`src/rtl/alu_issue_ctrl.sv`:
```
`default_nettype none
// ============================================================================
//  Module   : alu_issue_ctrl
//  Purpose  : Instruction issue controller for the 8-bit ALU. Accepts 16-bit
//             instruction words over a valid/ready handshake, decodes the op
//             field into the ALU one-hot opcode, drives registered operands
//             from a small register file and writes the ALU result back.
//  Options  : `define ALU_ZERO_FLAG_EN adds the zero_flag output, updated on
//             every register-file write (ALU writeback or LDI).
//  Revision : 1.0 - initial release
// ============================================================================
module alu_issue_ctrl #(
  parameter int DATA_W     = 8,
  parameter int REG_ADDR_W = 2
) (
  input  logic                  clk,
  input  logic                  rst,
  input  logic                  instr_valid,
  output logic                  instr_ready,
  input  logic [15:0]           instr,
  output logic [DATA_W-1:0]     alu_a,
  output logic [DATA_W-1:0]     alu_b,
  output logic [3:0]            alu_opcode,
  input  logic [DATA_W-1:0]     alu_out,
  output logic                  busy,
  output logic                  illegal,
  input  logic [REG_ADDR_W-1:0] dbg_addr,
  output logic [DATA_W-1:0]     dbg_data
`ifdef ALU_ZERO_FLAG_EN
  ,
  output logic                  zero_flag
`endif
);

  localparam int c_NUM_REGS = 2 ** REG_ADDR_W;

  // FSM encoding
  localparam logic [1:0] c_IDLE   = 2'd0;
  localparam logic [1:0] c_DECODE = 2'd1;
  localparam logic [1:0] c_EXEC   = 2'd2;
  localparam logic [1:0] c_WB     = 2'd3;

  // Instruction op field values
  localparam logic [3:0] c_OP_NOP = 4'd0;
  localparam logic [3:0] c_OP_ADD = 4'd1;
  localparam logic [3:0] c_OP_OR  = 4'd2;
  localparam logic [3:0] c_OP_AND = 4'd3;
  localparam logic [3:0] c_OP_XOR = 4'd4;
  localparam logic [3:0] c_OP_LDI = 4'd5;

  // ALU one-hot opcodes; all-zero makes the ALU hold its output
  localparam logic [3:0] c_ALU_HOLD = 4'b0000;
  localparam logic [3:0] c_ALU_ADD  = 4'b0001;
  localparam logic [3:0] c_ALU_OR   = 4'b0010;
  localparam logic [3:0] c_ALU_AND  = 4'b0100;
  localparam logic [3:0] c_ALU_XOR  = 4'b1000;

  logic [1:0]            state_q, state_d;
  logic [15:0]           instr_q;
  logic [DATA_W-1:0]     regfile_q [c_NUM_REGS];
  logic [DATA_W-1:0]     alu_a_q, alu_a_d;
  logic [DATA_W-1:0]     alu_b_q, alu_b_d;
  logic [3:0]            alu_opcode_q, alu_opcode_d;
  logic                  illegal_q, illegal_d;
`ifdef ALU_ZERO_FLAG_EN
  logic                  zero_flag_q, zero_flag_d;
`endif

  // Field extraction from the captured instruction word
  logic [3:0]            w_op;
  logic [REG_ADDR_W-1:0] w_rd;
  logic [REG_ADDR_W-1:0] w_rs1;
  logic [REG_ADDR_W-1:0] w_rs2;
  logic [7:0]            w_imm;
  logic [3:0]            w_onehot;
  logic                  w_is_alu;

  // Register-file write port
  logic                  w_rf_we;
  logic [REG_ADDR_W-1:0] w_rf_waddr;
  logic [DATA_W-1:0]     w_rf_wdata;

  assign w_op  = instr_q[15:12];
  assign w_rd  = REG_ADDR_W'(instr_q[11:10]);
  assign w_rs1 = REG_ADDR_W'(instr_q[9:8]);
  assign w_rs2 = REG_ADDR_W'(instr_q[7:6]);
  assign w_imm = instr_q[7:0];

  // Map the op field onto the ALU one-hot opcode; non-ALU ops map to hold
  always_comb begin
    w_onehot = c_ALU_HOLD;
    w_is_alu = 1'b0;
    case (w_op)
      c_OP_ADD: begin w_onehot = c_ALU_ADD; w_is_alu = 1'b1; end
      c_OP_OR:  begin w_onehot = c_ALU_OR;  w_is_alu = 1'b1; end
      c_OP_AND: begin w_onehot = c_ALU_AND; w_is_alu = 1'b1; end
      c_OP_XOR: begin w_onehot = c_ALU_XOR; w_is_alu = 1'b1; end
      default:  begin w_onehot = c_ALU_HOLD; w_is_alu = 1'b0; end
    endcase
  end

  // Next-state, operand/opcode staging and register-file write selection
  always_comb begin
    state_d      = state_q;
    alu_a_d      = alu_a_q;
    alu_b_d      = alu_b_q;
    alu_opcode_d = alu_opcode_q;
    illegal_d    = illegal_q;
    w_rf_we      = 1'b0;
    w_rf_waddr   = w_rd;
    w_rf_wdata   = alu_out;
`ifdef ALU_ZERO_FLAG_EN
    zero_flag_d  = zero_flag_q;
`endif
    case (state_q)
      c_IDLE: begin
        if (instr_valid) begin
          state_d = c_DECODE;
        end
      end
      c_DECODE: begin
        if (w_is_alu) begin
          // Operands are read here, so rd == rs1/rs2 sees the old value
          alu_a_d      = regfile_q[w_rs1];
          alu_b_d      = regfile_q[w_rs2];
          alu_opcode_d = w_onehot;
          state_d      = c_EXEC;
        end else if (w_op == c_OP_LDI) begin
          w_rf_we    = 1'b1;
          w_rf_wdata = DATA_W'(w_imm);
`ifdef ALU_ZERO_FLAG_EN
          zero_flag_d = (w_imm == 8'h00);
`endif
          state_d    = c_IDLE;
        end else if (w_op == c_OP_NOP) begin
          state_d = c_IDLE;
        end else begin
          illegal_d = 1'b1;
          state_d   = c_IDLE;
        end
      end
      c_EXEC: begin
        // ALU samples operands at the end of this cycle; drop to hold after
        alu_opcode_d = c_ALU_HOLD;
        state_d      = c_WB;
      end
      c_WB: begin
        w_rf_we    = 1'b1;
        w_rf_wdata = alu_out;
`ifdef ALU_ZERO_FLAG_EN
        zero_flag_d = (alu_out == '0);
`endif
        state_d    = c_IDLE;
      end
      default: begin
        state_d = c_IDLE;
      end
    endcase
  end

  // Control and operand registers
  always_ff @(posedge clk or posedge rst) begin
    if (rst) begin
      state_q      <= c_IDLE;
      alu_a_q      <= '0;
      alu_b_q      <= '0;
      alu_opcode_q <= c_ALU_HOLD;
      illegal_q    <= 1'b0;
`ifdef ALU_ZERO_FLAG_EN
      zero_flag_q  <= 1'b0;
`endif
    end else begin
      state_q      <= state_d;
      alu_a_q      <= alu_a_d;
      alu_b_q      <= alu_b_d;
      alu_opcode_q <= alu_opcode_d;
      illegal_q    <= illegal_d;
`ifdef ALU_ZERO_FLAG_EN
      zero_flag_q  <= zero_flag_d;
`endif
    end
  end

  // Capture the instruction word on the accept edge only
  always_ff @(posedge clk or posedge rst) begin
    if (rst) begin
      instr_q <= '0;
    end else if ((state_q == c_IDLE) && instr_valid) begin
      instr_q <= instr;
    end
  end

  // Register file: single write port, cleared on reset
  always_ff @(posedge clk or posedge rst) begin
    if (rst) begin
      for (int i = 0; i < c_NUM_REGS; i++) begin
        regfile_q[i] <= '0;
      end
    end else if (w_rf_we) begin
      regfile_q[w_rf_waddr] <= w_rf_wdata;
    end
  end

  assign instr_ready = (state_q == c_IDLE);
  assign busy        = (state_q != c_IDLE);
  assign alu_a       = alu_a_q;
  assign alu_b       = alu_b_q;
  assign alu_opcode  = alu_opcode_q;
  assign illegal     = illegal_q;
  assign dbg_data    = regfile_q[dbg_addr];
`ifdef ALU_ZERO_FLAG_EN
  assign zero_flag   = zero_flag_q;
`endif

endmodule
`default_nettype wire
```
`config.mk`:
```
export PLATFORM = ihp-sg13g2
export DESIGN_NAME = alu_issue_ctrl
export DESIGN_NICKNAME = d
export VERILOG_FILES = /design/src/rtl/alu_issue_ctrl.sv
export SDC_FILE = /design/constraint.sdc
export NUM_CORES = 1
export LEC_CHECK = 0
export ABC_AREA = 1
export BUFFER_PORTS_ARGS = -buffer_cell sg13g2_buf_2
export CAP_MARGIN = 0
export CELL_PAD_IN_SITES_DETAIL_PLACEMENT = 0
export CELL_PAD_IN_SITES_GLOBAL_PLACEMENT = 1
export CORE_ASPECT_RATIO = 1.25
export CORE_MARGIN = 20
export CORE_UTILIZATION = 40
export DETAILED_ROUTE_END_ITERATION = 7
export PLACE_DENSITY_LB_ADDON = 0.12
export SYNTH_ARGS = -nofsm -noshare
export SYNTH_HDL_FRONTEND = slang
export SYNTH_SLANG_ARGS = --single-unit
```
`constraint.sdc`:
```
create_clock -name clk -period 1.81 [get_ports clk]
set_input_delay 0.362 -clock clk [delete_from_list [all_inputs] [get_ports clk]]
set_output_delay 0.362 -clock clk [all_outputs]
set_load 0.02 [all_outputs]
```
-- After elaboration in Yosys (flattened, before gate mapping)
Index checks and enable logic that the tools add are counted.
- flip-flop bits (word level): 71
- output and inout port bits: 31
- muxes and demuxes: 25
- $lt $le $gt $ge: 5
- bitwise logic cells: 7
- equality and inequality tests: 10
- reductions and logical operators: 10
- operators with widths (operator ; number):
    $mux 8 ; 10
    $bmux 8 s2 ; 3
    $bwmux 32 ; 1
    $demux 8 s2 ; 1
    $pmux 4 s4 ; 1
    $ge 3x3->1 const B ; 4
    $not 2->3 ; 4
    $eq 4x2->1 const B ; 2
    $eq 4x3->1 const B ; 2
    $pmux 2 s4 ; 1
    $pmux 4 s2 ; 1
    $eq 2x2->1 const B ; 2
    $eq 4x1->1 const B ; 1
    $logic_not 4->1 ; 1
    $mux 2 ; 2
    $mux 4 ; 1
    $ne 2x2->1 const B ; 2
    $reduce_and 2->1 ; 2
    $reduce_and 4->1 ; 1
    $reduce_bool 2->1 ; 2
    $reduce_or 4->1 ; 1
    $lt 3x1->1 const B ; 1
    $mux 1 ; 3
    $not 1->1 ; 3
    4 further kinds ; 5

-- Logic depth before layout (Yosys ltp)
Gate-level depths: netlist (run 1).
- word-level depth: 6
- depth in mapped cells: 10
- gate-level depth less buffers: 8

-- Worst setup path after synthesis (run 1)
No wires, ideal clock.
- kind: in2out
- start point: input port dbg_addr[0]
- end point: output port dbg_data[3]
- required time: 1448 ps
- setup slack: 463 ps
- stages: 5
- arrival: 985 ps
- cell sequence: buf_1 > inv_1 > buf_1 > nand2_1 > a22oi_1
- cells in the longest elaborated chain, start to end: 4
- ends and longest elaborated chain (item ; RTL line ; source):
    from (decl) ; 27 ; input logic [REG_ADDR_W-1:0] dbg_addr,
    $not 2->3 (implied by the code) ; 210 ; assign dbg_data = regfile_q[dbg_addr];
    $bmux 8 s2 ; 210 ;
    $mux 8 (implied by the code) (2 in series) ; 210 ;
    to (decl) ; 28 ; output logic [DATA_W-1:0] dbg_data
Every way passes these cells. The select of a mux whose other input is x is not followed.

-- Worst setup path after layout (run 1)
- start point: input port dbg_addr[0]
- end point: output port dbg_data[4]
The elaborated chain is that of the path after synthesis.

==> run_results.csv, run 1 <==
group,metric,value,unit
flow_run,max-cap-violations,0,
critical_path,startpoint,"dbg_addr[0]",
critical_path,critPathMaxFanout,8,
final_layout,syn_to_final_growth,21.5,%
final_layout,postLayoutCoreUtil,50.9,%
critical_path,r2r_start,"instr_q[13]$_DFFE_PP0P_",
placement,hpwl,11.1,mm
routing,wl_metal4,148,µm
clock_network,post-cts-setup-buffers,0,
floorplanning,core.rowCount,37,
final_layout,final_cell_mix,"nand2_1, dfrbpq_1, a21oi_1",
clock_network,cts.sinks,71,
power,power.density,855,nW/µm²
critical_path,cp.arrival,0.98,ns
routing,drt_wl_total,13.9,mm
sta,final-max-slew-violation-count,0,
critical_path,cp_data_required_time,1.45,ns
routing,final_antenna_net_count,0,
global_routing,antenna_found_initial,0,
sta,hold_viol_final,0,
floorplanning,fp.dieH,186,µm
sta,rsz0062_at_grt,"false",
clock_network,cts_tree,"done",
sta,fin_ws,0.465,ns
sta,relSlewSlack,91.0,%
critical_path,reg2reg_to,"alu_a[0]$_DFFE_PP0P_",
floorplanning,initial_core_util,41.9,%
sta,drv_fanout,1,
power,finalPower,0.00707,W
sta,skew,0.00395,ns
routing,dr.first_iter.drc_count,169,
floorplanning,io_pins,60,
synth,syn_area,6810,µm²
routing,vias_per_cell,5.60,
synth,avgSynthCellArea,13.9,µm²
sta,setup_viol,0,
sta,holdWs,0.249,ns
clock_network,clockBufferDepth,2,
clock_network,hold_buffers,0,
synth,synth_cell_type_count,20,
final_layout,mostFrequentLayoutCell,"nand2_1",
floorplanning,core_area,16200,µm²
sta,worstMarginPinSlew,0.225,ns
clock_network,cts_buffers,17,
floorplanning,taps,0,
placement,pre_cts_ws,0.467,ns
synth,seq_area_frac_synth,51.1,%
global_routing,grt_usage,6.70,%
sta,min_period,1.34,ns
power,ir_worst_vdd,14700,µV
synth,ys_seq_elements,71,
critical_path,worst-r2r-cell-count,7,
status,failed_checks,"max-fanout violations",
floorplanning,die_x,157,µm
global_routing,grt_pass1_wl,21.8,mm
status,outcome,"finished with violations",
global_routing,grt-ovfl-total,0,
synth,yosysTopAreaCell,"dfrbpq_1",
final_layout,final_layout_size_suffix_gt1_share,14.4,%
final_layout,antenna_cells,0,
sta,finalCritPeriodShare,74.3,%
clock_network,root_buffer,"buf_8",
routing,wl_metal3,6.45,mm
sta,fin_tns_setup,0,ns
placement,globalplace.congestion,0.492,
worst_hold_path,hold_path_class,"in2reg",
synth,yosys-top-cells-area,"dfrbpq_1, nand2_1, a21oi_1",
routing,wire_per_inst,23.2,µm
clock_network,htree_levels,4,
placement,portBuffers,59,
power,p_leak,540,nW
floorplanning,fp.dieArea,29100,µm²
global_routing,grt_max_degree,17,
routing,wl_metal2,7.28,mm
global_routing,grt_pass1_vias,3524,
routing,vias,3357,
routing,drtPass1Iterations,4,
critical_path,cp-end-kind,"output pin",
routing,drc,0,
critical_path,critPathKind,"in2out",
final_layout,fillCellCount,996,
synth,syn_inst,488,
synth,yosysTopAreaCellShare,51.1,%
critical_path,r2r_slack,0.55,ns
synth,synth_fp_nets,517,
critical_path,worstSetupEndpoint,"dbg_data[4]",
clock_network,cts-resized-gates,0,
sta,max_freq,744,MHz
clock_network,cts.clk_slew.worst_paths,0.03,ns
final_layout,nNetsFinal,621,
clock_network,clk-insertion-delay-late,0.29,ns
critical_path,crit_path_start_kind,"primary input",
synth,yosys_warnings,1,
cell type report:
class                           instances  area [µm²]  area share, %
Sequential cell                        71        3480           42.0
Multi-Input combinational cell        337        2780           33.6
Timing Repair Buffer                  111         914           11.1
Clock buffer                           17         749           9.06
Inverter                               54         301           3.64
Clock inverter                          9        49.0          0.592
Yosys cell counts:
master	instances
mux2_1	1
nand4_1	5
buf_4	3
inv_2	1
nand3_1	7
nor3_1	2
inv_4	1
o21ai_1	27
nor2b_2	4
inv_1	52
buf_1	19
buf_8	2
nor2_1	17
nor2_2	3
a22oi_1	24
nand2_1	181
dfrbpq_1	71
buf_2	2
a21oi_1	64
nand2b_1	2
power by group:
part           internal (W)  switching (W)
clock               0.00133       0.000546
combinational      0.000686        0.00115
sequential          0.00305       0.000302
total               0.00507        0.00200
critical path: stages:
cell and delay (ns):
buf_2 0.08, inv_1 0.04, buf_1 0.15, nand2_1 0.08
a22oi_1 0.13, buf_2 0.14
stage by stage:
stage / cells / cell area [µm²]
after floorplan: 488 / 6810
after global placement: 573 / 7470
after detailed placement: 573 / 7470
after CTS: 599 / 8270
after global routing: 599 / 8270
final: 599 / 8270
routing by layer:
layer	global-route usage (%)	part of all wire (%)	vias to the layer above
Metal1	-	-	1841
Metal2	16.1	52	1477
Metal3	11.2	46	39
Metal4	0	1.1	0
Metal5	0	0	-
cell families (layout without fill, tap and decap cells):
| family | after synthesis | count (layout) | synth area share, % |
|---|---|---|---|
| compound gates | 115 | 115 | 16.0 |
| mux | 1 | 1 | 0.267 |
| simple gates | 221 | 221 | 24.6 |
| flops | 71 | 71 | 51.1 |
| buf+inv | 80 | 191 | 8.05 |
flip-flops by register name, summed over array words and instances (netlist names):
name and count:
instr_q 16, alu_a 8, regfile_q 32, alu_opcode 4, alu_b 8, state_q 2, illegal 1
how the worst min path moves through the flow:
stage,startpoint,endpoint,depth (start not counted)
after global routing,instr[0],instr_q[0]$_DFFE_PP0P_,3
after detailed placement,illegal$_DFFE_PP0P_,illegal$_DFFE_PP0P_,1
after floorplan,instr_q[0]$_DFFE_PP0P_,instr_q[0]$_DFFE_PP0P_,2
final,instr[0],instr_q[0]$_DFFE_PP0P_,3
after global placement,illegal$_DFFE_PP0P_,illegal$_DFFE_PP0P_,1
after CTS,instr[7],instr_q[7]$_DFFE_PP0P_,3
Power figures use the tool's default switching activity.
==> inputs of run 2 (changes only) <==
CORE_UTILIZATION = 44   (was 40)
clock period = 1.3 ns   (was 1.81 ns; I/O delays follow)
==> run 2 against run 1 <==
  * The run still ends with max-fanout violations unresolved
  * Clock power decreased by 18%
  * Sequential power increased by 39%
  * Via count increased by 1.4%
  * Clock skew increased by 0.0026 ns
  * Critical path depth decreased by 2
  * Final area decreased by 2.3%
  * Global-route usage increased by 0.46 points
  * Sequential share of layout area increased by 0.99 points
  * Largest cell class unchanged
==> run_results.csv, run 2 (synthesis results as in run 1) <==
group,metric,value,unit
final_layout,postLayoutCoreUtil,53.6,%
clock_network,clockBufferDepth,2,
floorplanning,fp.dieArea,27100,µm²
final_layout,regArea,3480,µm²
floorplanning,fp.dieH,179,µm
sta,relSlewSlack,91.2,%
final_layout,multiInputGateArea,2780,µm²
status,outcome,"finished with violations",
power,power_switching_share,30.0,%
floorplanning,core.rowCount,36,
clock_network,cts_tree,"done",
sta,setup_viol,0,
global_routing,grt_pass1_wl,21.8,mm
critical_path,critPathMaxFanout,8,
routing,final_antenna_net_count,0,
worst_hold_path,hp-start,"instr[11]",
critical_path,reg2reg_to,"regfile_q[23]$_DFFE_PP0P_",
worst_hold_path,min_to,"instr_q[11]$_DFFE_PP0P_",
floorplanning,die_x,151,µm
power,p_leak,474,nW
clock_network,htree_levels,4,
sta,worstMarginPinSlew,0.221,ns
routing,wl_metal3,6.30,mm
floorplanning,io_pins,60,
critical_path,cp_data_required_time,1.04,ns
floorplanning,initial_core_util,45.1,%
power,switchingPower,0.00265,W
critical_path,crit_path_start_kind,"register",
routing,wire_per_inst,22.9,µm
sta,min_period,1.18,ns
sta,drv_fanout,1,
global_routing,grt_max_degree,17,
worst_hold_path,hold_depth,3,
placement,portBuffers,59,
worst_hold_path,hold_path_class,"in2reg",
clock_network,hold_buffers,0,
critical_path,r2r_slack,0.15,ns
power,power.density,1100,nW/µm²
routing,vias,3403,
critical_path,r2r_start,"state_q[1]$_DFFE_PP0P_",
clock_network,cts.clk_slew.worst_paths,0.03,ns
sta,rsz0062_at_grt,"false",
final_layout,nNetsFinal,627,
final_layout,mostFrequentLayoutCell,"nand2_1",
global_routing,grt_pass1_vias,3480,
global_routing,grt-ovfl-total,0,
sta,hold_viol_final,0,
power,combPwrFrac,29.6,%
flow_run,max-cap-violations,0,
routing,vias_per_cell,5.62,
sta,skew,0.00654,ns
critical_path,cp-end-kind,"output pin",
routing,drc,0,
power,clkPwrFrac,17.6,%
floorplanning,core_area,15100,µm²
routing,dr.first_iter.drc_count,183,
final_layout,final_layout_size_suffix_gt1_share,17.7,%
final_layout,top_regs,"regfile_q (32), instr_q (16)",
power,power_frac_seq,52.9,%
final_layout,final_cell_mix,"nand2_1, buf_2, dfrbpq_1",
status,failed_checks,"max-fanout violations",
placement,hpwl,11.1,mm
clock_network,cts_buffers,17,
critical_path,cp.arrival,0.92,ns
clock_network,root_buffer,"buf_4",
floorplanning,taps,0,
power,p_int,0.00620,W
critical_path,critPathKind,"reg2out",
routing,drtPass1Iterations,4,
sta,finalCritPeriodShare,90.4,%
global_routing,grt_usage,7.15,%
final_layout,syn_to_final_growth,18.7,%
routing,drt_wl_total,13.9,mm
final_layout,fillCellCount,908,
sta,final-max-slew-violation-count,0,
critical_path,worst-r2r-cell-count,8,
routing,wl_metal4,334,µm
final_layout,antenna_cells,0,
final_layout,largest_reg_flops,32,
clock_network,cts.sinks,71,
routing,wl_metal2,7.22,mm
global_routing,antenna_found_initial,0,
sta,max_freq,851,MHz
clock_network,clk-insertion-delay-late,0.33,ns
sta,fin_tns_setup,0,ns
power,ir_worst_vdd,12300,µV
placement,globalplace.congestion,0.499,
final_layout,regMostFlops,"regfile_q",
[run 2: layout make-up]
cell class / count / share of cell area (%)
Clock inverter: 9 / 0.606
Clock buffer: 17 / 4.85
Sequential cell: 71 / 43.0
Timing Repair Buffer: 117 / 13.3
Multi-Input combinational cell: 337 / 34.4
Inverter: 54 / 3.75
[run 2: power by group through the flow]
stage | Clock (W) | Sequential [W] | Combinational (W)
after CTS | 0.00159 | 0.00469 | 0.00261
after floorplan | 0 | 0.00468 | 0.00172
after global routing | 0.00167 | 0.00477 | 0.00298
after global placement | 0 | 0.00470 | 0.00253
final | 0.00155 | 0.00468 | 0.00262
after detailed placement | 0 | 0.00471 | 0.00260
[run 2: worst max-delay path by stage]
stage                                        from                         to  slack (ns)  cells after the start
after global placement                dbg_addr[0]                dbg_data[2]         0.1                      6
after floorplan                       dbg_addr[0]                dbg_data[3]        0.16                      5
after global routing      instr_q[12]$_DFFE_PP0P_  regfile_q[15]$_DFFE_PP0P_       0.009                      9
final                      state_q[0]$_DFFE_PP0P_                       busy        0.12                      4
after detailed placement              dbg_addr[0]                dbg_data[2]        0.07                      6
after CTS                             dbg_addr[0]                dbg_data[2]        0.07                      6
[run 2: through the flow]
step | instance area [µm²] | instances | hold WS (ns) | worst slack (ns) | power (W)
global placement | 7510 | 572 | 0.277 | 0.0990 | 0.00723
CTS | 7950 | 598 | 0.0826 | 0.0680 | 0.00889
finish | 8080 | 605 | 0.100 | 0.124 | 0.00885
global route | 8080 | 605 | 0.0668 | 0.00929 | 0.00941
floorplan | 6810 | 488 | 0.271 | 0.157 | 0.00640
detailed placement | 7510 | 572 | 0.282 | 0.0715 | 0.00731
[run 2: timing repair]
| item | in CTS | in global routing |
|---|---|---|
| setup buffers | 0 | 7 |
| resized for setup | 0 | 2 |
| setup endpoints to repair | 0 | 27 |
[run 2: worst max-delay path, stage by stage (launching register included)]
cell      delay, ns
dfrbpq_1       0.21
buf_1          0.18
nor2_2         0.07
inv_1          0.04
buf_2          0.09
[run 2: metal layers]
metal   vias to the layer above  part of all wire, %  global-route usage, %
Metal1                     1856                    -                      -
Metal2                     1485                   52                   17.7
Metal3                       60                   45                   11.7
Metal4                        2                  2.4                      0
Metal5                        -                0.043                      0
==> inputs of run 3 (changes only) <==
CAP_MARGIN = 20   (was 0)
GPL_TIMING_DRIVEN = 0   (was unset)
==> run 3 against run 2 <==
  * The flow still finishes with violations (max-fanout violations)
  * First-iteration DRC count is the same
  * Combinational power grew 8.8%
  * Clock-buffer cell count unchanged
  * Register-to-register slack worse by 0.06 ns
  * Worst hold slack got worse by 0.0056 ns
  * Fmax is 5.6% lower
  * Critical path depth is 2 higher
  * Sequential share of layout area decreased by 0.44 points
  * Worst setup slack lost 0.070 ns
  * Routed wire length rose by 13%
  * Total power is 2.6% higher
  * Final area increased by 1.1%
  * Largest cell class unchanged
  * Highest routed layer is now Metal4
==> run_results.csv, run 3 (synthesis results as in run 1) <==
group,metric,value,unit
sta,finalCritPeriodShare,95.8,%
global_routing,grt_usage,8.16,%
clock_network,htree_levels,4,
clock_network,cts.clk_slew.worst_paths,0.04,ns
flow_run,max-cap-violations,0,
worst_hold_path,hold_path_class,"in2reg",
routing,drt_wl_total,15.7,mm
floorplanning,fp.dieArea,27100,µm²
critical_path,cp_slowest_cell,"buf_2",
routing,dr.first_iter.drc_count,183,
power,p_leak,466,nW
placement,placed_area,7560,µm²
routing,vias_per_cell,5.90,
routing,wire_per_inst,25.6,µm
sta,setup_viol,0,
sta,hold_viol_final,0,
power,power.density,1110,nW/µm²
global_routing,grt-ovfl-total,0,
status,failed_checks,"max-fanout violations",
final_layout,antenna_cells,0,
power,ir_worst_vdd,20100,µV
clock_network,root_buffer,"buf_4",
critical_path,cp_top_family,"buffers and inverters",
final_layout,nNetsFinal,636,
power,power_switching_share,30.9,%
clock_network,cts.sinks,71,
final_layout,regMostFlops,"regfile_q",
final_layout,top_regs,"regfile_q (32), instr_q (16)",
sta,drv_fanout,1,
routing,vias,3624,
floorplanning,core.rowCount,36,
critical_path,crit_top_cell,"buf_2",
final_layout,final_layout_size_suffix_gt1_share,19.9,%
sta,fin_tns_setup,0,ns
placement,globalplace.congestion,0.499,
floorplanning,die_x,151,µm
sta,rsz0062_at_grt,"false",
routing,drtPass1Iterations,4,
final_layout,final_cell_mix,"nand2_1, buf_2, dfrbpq_1",
sta,min_period,1.25,ns
placement,post-place-cells,578,
sta,final-max-slew-violation-count,0,
global_routing,grt_max_degree,17,
clock_network,cts_tree,"done",
critical_path,critPathMaxFanout,8,
clock_network,clk-insertion-delay-late,0.34,ns
status,outcome,"finished with violations",
power,power_frac_seq,51.3,%
sta,relSlewSlack,90.0,%
clock_network,hold_buffers,0,
global_routing,grt_pass1_vias,3718,
sta,max_freq,803,MHz
routing,final_antenna_net_count,0,
critical_path,cp_data_required_time,1.04,ns
power,combPwrFrac,31.4,%
global_routing,antenna_found_initial,0,
critical_path,slowest_delay,0.14,ns
final_layout,mostFrequentLayoutCell,"nand2_1",
clock_network,clockBufferDepth,2,
final_layout,syn_to_final_growth,20.0,%
final_layout,fin_area,8170,µm²
floorplanning,core_area,15100,µm²
critical_path,worstPathCellList,"buf_2 -> buf_1 -> buf_4 -> a21oi_1 -> a22oi_1 -> buf_2",
critical_path,crit_path_start_kind,"primary input",
critical_path,cp.arrival,0.99,ns
critical_path,path_buf_inv,4,
floorplanning,taps,0,
routing,drc,0,
final_layout,regArea,3480,µm²
final_layout,fillCellCount,917,
critical_path,r2r_slack,0.09,ns
critical_path,cp-end-kind,"output pin",
power,switchingPower,0.00281,W
final_layout,multiInputGateArea,2800,µm²
sta,skew,0.00980,ns
placement,hpwl,12.6,mm
global_routing,grt_pass1_wl,24.2,mm
final_layout,finalNonFillerCells,614,
floorplanning,io_pins,60,
power,clkPwrFrac,17.3,%
floorplanning,fp.dieH,179,µm
clock_network,cts_buffers,17,
floorplanning,initial_core_util,45.1,%
sta,worstMarginPinSlew,0.251,ns
placement,portBuffers,57,
power,p_int,0.00627,W
critical_path,critPathKind,"in2out",
final_layout,largest_reg_flops,32,
## run 3: cell count changes in the layout (fill, tap and decap cells not counted), moves of 3 or more
cell     before  now
buf_4         3    8
inv_1        60   55
buf_1        38   42
inv_2         2    6
buf_2        72   75
buf_8        21   18
nand2_1     181  178
nand2_2       0    3
## run 3: path summary, 6_finish.rpt
path	endpoint	startpoint	cells past startpoint
min in group asynchronous	regfile_q[6]$_DFFE_PP0P_	rst	3
setup / recovery	dbg_data[3]	dbg_addr[0]	6
hold reg to reg	illegal$_DFFE_PP0P_	illegal$_DFFE_PP0P_	1
max in group asynchronous	regfile_q[31]$_DFFE_PP0P_	rst	5
hold / removal	instr_q[7]$_DFFE_PP0P_	instr[7]	3
setup reg to reg	alu_a[2]$_DFFE_PP0P_	instr_q[8]$_DFFE_PP0P_	7
## run 3: routing by layer
| metal | vias to the layer above | track usage (%) | wire length (µm) |
|---|---|---|---|
| Metal1 | 1882 | - | - |
| Metal2 | 1631 | 21.4 | 8040 |
| Metal3 | 111 | 12.5 | 6790 |
| Metal4 | 0 | 0 | 871 |
| Metal5 | - | 0 | 0 |
## run 3: area by class of cell
| cell class | instances | area share [%] |
|---|---|---|
| Timing Repair Buffer | 100 | 10.8 |
| Multi-Input combinational cell | 337 | 34.3 |
| Clock inverter | 9 | 0.600 |
| Clock buffer | 17 | 4.80 |
| Sequential cell | 71 | 42.6 |
| Inverter | 54 | 3.86 |
| Buffer | 26 | 3.07 |
## run 3: power groups by stage
stage / Combinational, W / Sequential [W] / Clock (W)
2_1_floorplan: 0.00172 / 0.00468 / 0
3_3_place_gp: 0.00258 / 0.00467 / 0
3_5_place_dp: 0.00278 / 0.00468 / 0
4_1_cts: 0.00283 / 0.00465 / 0.00160
5_1_grt: 0.00320 / 0.00474 / 0.00170
6_report: 0.00285 / 0.00465 / 0.00158
## run 3: worst reg2reg max path, stage delays in order (launching register included)
cell      delay [ns]
dfrbpq_1        0.17
buf_1           0.15
inv_2           0.15
buf_2           0.13
buf_1           0.20
nand2_1         0.10
a22oi_1         0.13
o21ai_1         0.07
## run 3: stage by stage
| stage | hold slack (ns) | util [%] | setup slack [ns] | total power, W |
|---|---|---|---|---|
| 5_1_grt | 0.0650 | 54.1 | 0.00491 | 0.00964 |
| 3_5_place_dp | 0.277 | 50.1 | -0.215 | 0.00746 |
| 4_1_cts | 0.0819 | 53.6 | 0.00165 | 0.00909 |
| 2_1_floorplan | 0.271 | - | 0.157 | 0.00640 |
| 3_3_place_gp | 0.273 | 48.5 | -0.125 | 0.00725 |
| 6_report | 0.0944 | 54.1 | 0.0547 | 0.00908 |
## run 3: what timing repair did
item | CTS | global route
setup endpoints to repair | 41 | 53
resized for setup | 12 | 18
setup buffers | 6 | 4
pin swaps | 7 | 4
hold endpoints to repair | 0 | 0
